**config.mk**
```make
export PLATFORM = asap7
export DESIGN_NAME = regfile_bypass
export DESIGN_NICKNAME = d
export VERILOG_FILES = /design/src/rtl/regfile_bypass.sv
export SDC_FILE = /design/constraint.sdc
export NUM_CORES = 2
export LEC_CHECK = 0
export BUFFER_PORTS_ARGS = -buffer_cell BUFx2_ASAP7_75t_R
export CORE_ASPECT_RATIO = 1.25
export CORE_MARGIN = 3
export CORE_UTILIZATION = 58
export CORNER = BC
export DETAILED_ROUTE_END_ITERATION = 12
export GPL_TIMING_DRIVEN = 0
export PLACE_DENSITY = 0.8
export SYNTH_ARGS = -nofsm -noshare
export SYNTH_HDL_FRONTEND = slang
export SYNTH_SLANG_ARGS = --single-unit
export TNS_END_PERCENT = 1
```
**constraint.sdc**
```tcl
# times in ps, capacitances in fF
create_clock -name i_clk -period 260 [get_ports i_clk]
set_clock_uncertainty 5 [all_clocks]
set_input_delay 26 -clock i_clk [delete_from_list [all_inputs] [get_ports i_clk]]
set_output_delay 26 -clock i_clk [all_outputs]
set_load 0.5 [all_outputs]
```
**src/rtl/regfile_bypass.sv**
```systemverilog
// Two-read/one-write register file: 1-cycle registered reads with write-to-read bypass, plus a register dump port.
// The dump streams one word per valid/ready transfer and holds the word while i_dump_ready is low; reads and writes never stall.
module regfile_bypass #(
   parameter int LEN      = 32,
   parameter int NB_REG   = 32,
   parameter int NB_ADDR  = 5,
   parameter int ZERO_REG = 1
) (
   input  logic               i_clk,
   input  logic               i_rst,
   input  logic               i_enable,
   input  logic               i_RegWrite,
   input  logic [NB_ADDR-1:0] i_read_register_1,
   input  logic [NB_ADDR-1:0] i_read_register_2,
   input  logic [NB_ADDR-1:0] i_write_register,
   input  logic [LEN-1:0]     i_write_data,
   output logic [LEN-1:0]     o_read_data_1,
   output logic [LEN-1:0]     o_read_data_2,
   input  logic               i_dump_start,
   input  logic               i_dump_ready,
   output logic               o_dump_valid,
   output logic [NB_ADDR-1:0] o_dump_addr,
   output logic [LEN-1:0]     o_dump_data,
   output logic               o_dump_busy,
   output logic               o_dump_done
);

   localparam logic [NB_ADDR:0]   REG_CNT  = (NB_ADDR+1)'(NB_REG);
   localparam logic [NB_ADDR-1:0] LAST_IDX = NB_ADDR'(NB_REG - 1);

   typedef enum logic [1:0] {IDLE, DUMP, DONE} dump_state_t;

   logic [LEN-1:0]     regs [NB_REG];
   dump_state_t        state;
   logic               wr_ok;
   logic [NB_ADDR-1:0] nxt_idx;
   logic [LEN-1:0]     rd_nxt_1;
   logic [LEN-1:0]     rd_nxt_2;

   function automatic logic is_live(input logic [NB_ADDR-1:0] a);
      return ({1'b0, a} < REG_CNT) && !((ZERO_REG != 0) && (a == '0));
   endfunction

   // Stored value only; out-of-range and the hard-wired zero register read as 0.
   function automatic logic [LEN-1:0] stored(input logic [NB_ADDR-1:0] a);
      return is_live(a) ? regs[a] : '0;
   endfunction

   assign wr_ok    = i_RegWrite && is_live(i_write_register);
   assign nxt_idx  = o_dump_addr + 1'b1;
   assign rd_nxt_1 = (wr_ok && (i_write_register == i_read_register_1)) ? i_write_data
                                                                        : stored(i_read_register_1);
   assign rd_nxt_2 = (wr_ok && (i_write_register == i_read_register_2)) ? i_write_data
                                                                        : stored(i_read_register_2);

   always_ff @(posedge i_clk or negedge i_rst) begin
      if (!i_rst) begin
         for (int i = 0; i < NB_REG; i++) regs[i] <= '0;
      end else if (wr_ok) begin
         regs[i_write_register] <= i_write_data;
      end
   end

   always_ff @(posedge i_clk or negedge i_rst) begin
      if (!i_rst) begin
         o_read_data_1 <= '0;
         o_read_data_2 <= '0;
      end else if (i_enable) begin
         o_read_data_1 <= rd_nxt_1;
         o_read_data_2 <= rd_nxt_2;
      end
   end

   // o_dump_addr doubles as the dump index; the next word is latched on the accepting edge.
   always_ff @(posedge i_clk or negedge i_rst) begin
      if (!i_rst) begin
         state        <= IDLE;
         o_dump_addr  <= '0;
         o_dump_data  <= '0;
         o_dump_valid <= 1'b0;
         o_dump_busy  <= 1'b0;
         o_dump_done  <= 1'b0;
      end else begin
         case (state)
            IDLE: begin
               o_dump_done <= 1'b0;
               if (i_dump_start) begin
                  state        <= DUMP;
                  o_dump_addr  <= '0;
                  o_dump_data  <= stored('0);
                  o_dump_valid <= 1'b1;
                  o_dump_busy  <= 1'b1;
               end
            end
            DUMP: begin
               if (i_dump_ready) begin
                  if (o_dump_addr == LAST_IDX) begin
                     state        <= DONE;
                     o_dump_valid <= 1'b0;
                     o_dump_busy  <= 1'b0;
                     o_dump_done  <= 1'b1;
                  end else begin
                     o_dump_addr <= nxt_idx;
                     o_dump_data <= stored(nxt_idx);
                  end
               end
            end
            DONE: begin
               o_dump_done <= 1'b0;
               state       <= IDLE;
            end
            default: state <= IDLE;
         endcase
      end
   end

endmodule

```
==> run metrics <==
top cell type's share of synthesized area 36.8%; xor/xnor cell area share of the yosys netlist 0.201%; Placed Cells between 10k and 15k; Die W 45.5 um; die extent in y 55.4 um; simple-gate portion of the synthesized area 24.6%; pwr/cell area 26,300 nW/um2; Fin. Hold Viols 0; # rows 181; TritonCTS buffer count 53; CTS Root Cell BUFx16f; Min-Delay Path Class primary input to flip-flop; Synth area leaders DFFASRHQNx1 (37%), AO21x1 (13%), OA211x2 (11%); routed wl M3 23,600 um; io pins 157; M4 routed WL about 15,000 um; pre-CTS setup slack -105 ps; core area 1930 um2; Tightest Pin Transition about 320 ps; Leakage Power 0.669 uW; setup ws final -67.3 ps; grt M4 use between 20% and 30%; max frequency 3060 MHz; Max Cap Viol 0; Max Slew Vio Count 0; CP required about 320 ps; Netlist cell types 34; failing checks setup timing; most common cell in the netlist AO21x1; port buffer count 149; Routed WL 68,800 um; Crit path arrival time 388 ps; GRT overflow 0; asr flop ratio synth 100%; P&R area growth vs syn 11.8%; Reg clk slew, reported paths 20 ps; normalized max-slew margin less than 1%; Netlist Area Pre-Place 1130 um2; non-filler instance count after layout between 10k and 15k; Yosys top cell by area DFFASRHQNx1; Clock Path Buffers 3; synth warn 1; diode count 0; crit path kind flip-flop to flip-flop; final core area utilization between 60% and 70%; GRT Overall Usage 30.5%; M2 wire length 12,100 um; DR iter-0 viols 7,752; top post-synthesis cells by count AO21x1 (1,631), NOR2x1 (1,153), OA211x2 (1,102); post-synthesis adder-cell area fraction 0%; GPL Wtd Cong 0.976; M2 Use GR 45.2%; status finished with violations; fraction of layout cells with a size suffix above 1 about 28%; Syn Area/Cell 0.124 um2; DP Wirelength ~50,000 um; Placed Area between 1000 and 1500 um2; vias per std cell ~11; worst vdd ir 13.8 mV; CTS Sinks 1,097; fin area 1260 um2; first-pass GRT wire length 84,500 um; H-tree depth reported by CTS 2; M3 Track Usage GR between 40% and 50%; CP max FO 10; largest family of logic cells by synthesized area compound AO/OA/AOI/OAI gates; flops & latches, synth between 1k and 1.5k; setup violators final between 150 and 200; drt drc 0; CTS tree built; busiest grt layer M3; Syn Inst Count ~9.1k; unrepaired setup endpoints after global routing yes; Main synth FF type DFFASRHQNx1; Post-DRT Antenna Nets 0; sequential share of the synthesized area approximately 37%; fin nets between 10k and 15k; largest net degree at the start of global routing 134; Compound-Gate Fraction of Synth Area 29.6%; Die Area 2520 um2; min cycle time layout 327 ps; Layout fillers roughly 10k; worst skew pair latency 95 ps; number of global-route vias before repair 98.3k; fin crit share 126%; Setup crit end kind flip-flop; initial core utilization ~59%; drt pass-1 iters 9; Tot Pwr 33,300 uW; Vias approximately 130k; startpoint types flip-flop; drt wl/cell 6.16 um
stage by stage:
step | TNS (ps) | hold slack, ps
6_report | -3602 | 8.40
5_1_grt | -1322 | 9.89
4_1_cts | -3056 | 0.122
3_5_place_dp | -18345 | 29.9
3_3_place_gp | -1267720 | 42.9
2_1_floorplan | 0 | 4.10
cells in the final DEF, fill, tap and decap left out, types with 12 or more instances in the layout:
cell and instances:
OR3x1 528, BUFx24 56, AO33x2 13, BUFx6f 38, OR2x2 18, AND4x1 56, AO221x1 128, AO21x1 1628
BUFx4f 26, XNOR2x2 13, OAI22x1 68, NOR2x1 1151, DFFASRHQNx1 1097, BUFx16f 16, BUFx8 12, INVx1 714
AOI21x1 14, AND2x2 239, NAND2x1 1024, OA21x2 83, OA22x2 30, BUFx2 1116, OAI21x1 30, BUFx3 112
AND3x1 121, AOI22x1 48, TIEHIx1 1097, BUFx12f 15, AO32x1 25, AO22x1 27, OA211x2 1102
registers in the layout (all words and copies together) (netlist names):
signal	flops
o_dump_addr	5
o_dump_data	32
o_dump_busy	1
state	2
o_read_data_2	32
o_read_data_1	32
regs	992
o_dump_done	1
critical path, cell delays in order, from the launching register on:
cell and delay [ps]:
DFFASRHQNx1 45, BUFx6f 17, BUFx3 28, BUFx4f 29
BUFx3 30, BUFx4f 31, AO221x1 25, AO21x1 24
AND4x2 33, AO21x1 14
per-layer routing:
metal / up-vias / part of all wire, %
M7: - / 4.5
M6: 1678 / 6.0
M5: 3637 / 16
M4: 9229 / 22
M3: 20700 / 34
M2: 58700 / 18
M1: 33400 / -
cells by family (layout without fill, tap and decap cells):
| logic type | count (synthesis) | count (layout) |
|---|---|---|
| AO/OA/AOI/OAI | 3208 | 3208 |
| XOR/XNOR | 14 | 14 |
| buffers and inverters | 1652 | 2135 |
| flip-flops | 1097 | 1097 |
| other | 1 | 1097 |
| AND/OR/NAND/NOR | 3168 | 3168 |
power breakdown:
part	switching [uW]	internal [uW]
Clock	2420	3150
Combinational	9580	7450
Sequential	2720	8000
timing repair:
item                                    4_1_cts  5_1_grt
endpoints found under the hold margin      1271        0
setup buffers                                27        5
gates cloned                                  1       14
endpoints found under the setup margin       52      265
hold buffers                                183        0
pin swaps                                    17        7
worst paths after layout:
check                                       end              from  slack, ps  cells past startpoint
worst max-delay path            o_dump_data[14]    o_dump_addr[0]        -67                      9
worst min-delay path                  regs[363]  i_write_data[11]          8                      5
worst max register to register  o_dump_data[14]    o_dump_addr[0]        -67                      9
worst min register to register   o_dump_data[7]    o_dump_data[7]         44                      2
max in group asynchronous             regs[259]             i_rst        -15                      8
min in group asynchronous             regs[190]             i_rst         11                      6
final cells by class:
cell class / count / area, um2 / share of cell area, %
Buffer: 937 / 74.4 / 5.88
Clock buffer: 72 / 26.5 / 2.10
Clock inverter: 22 / 3.56 / 0.281
Inverter: 715 / 31.3 / 2.48
Multi-Input combinational cell: 6390 / 616 / 48.7
Sequential cell: 1097 / 416 / 32.9
Tap cell: 453 / 13.2 / 1.04
Tie cell: 1097 / 48.0 / 3.79
Timing Repair Buffer: 389 / 36.0 / 2.84
Power figures use the tool's default switching activity.
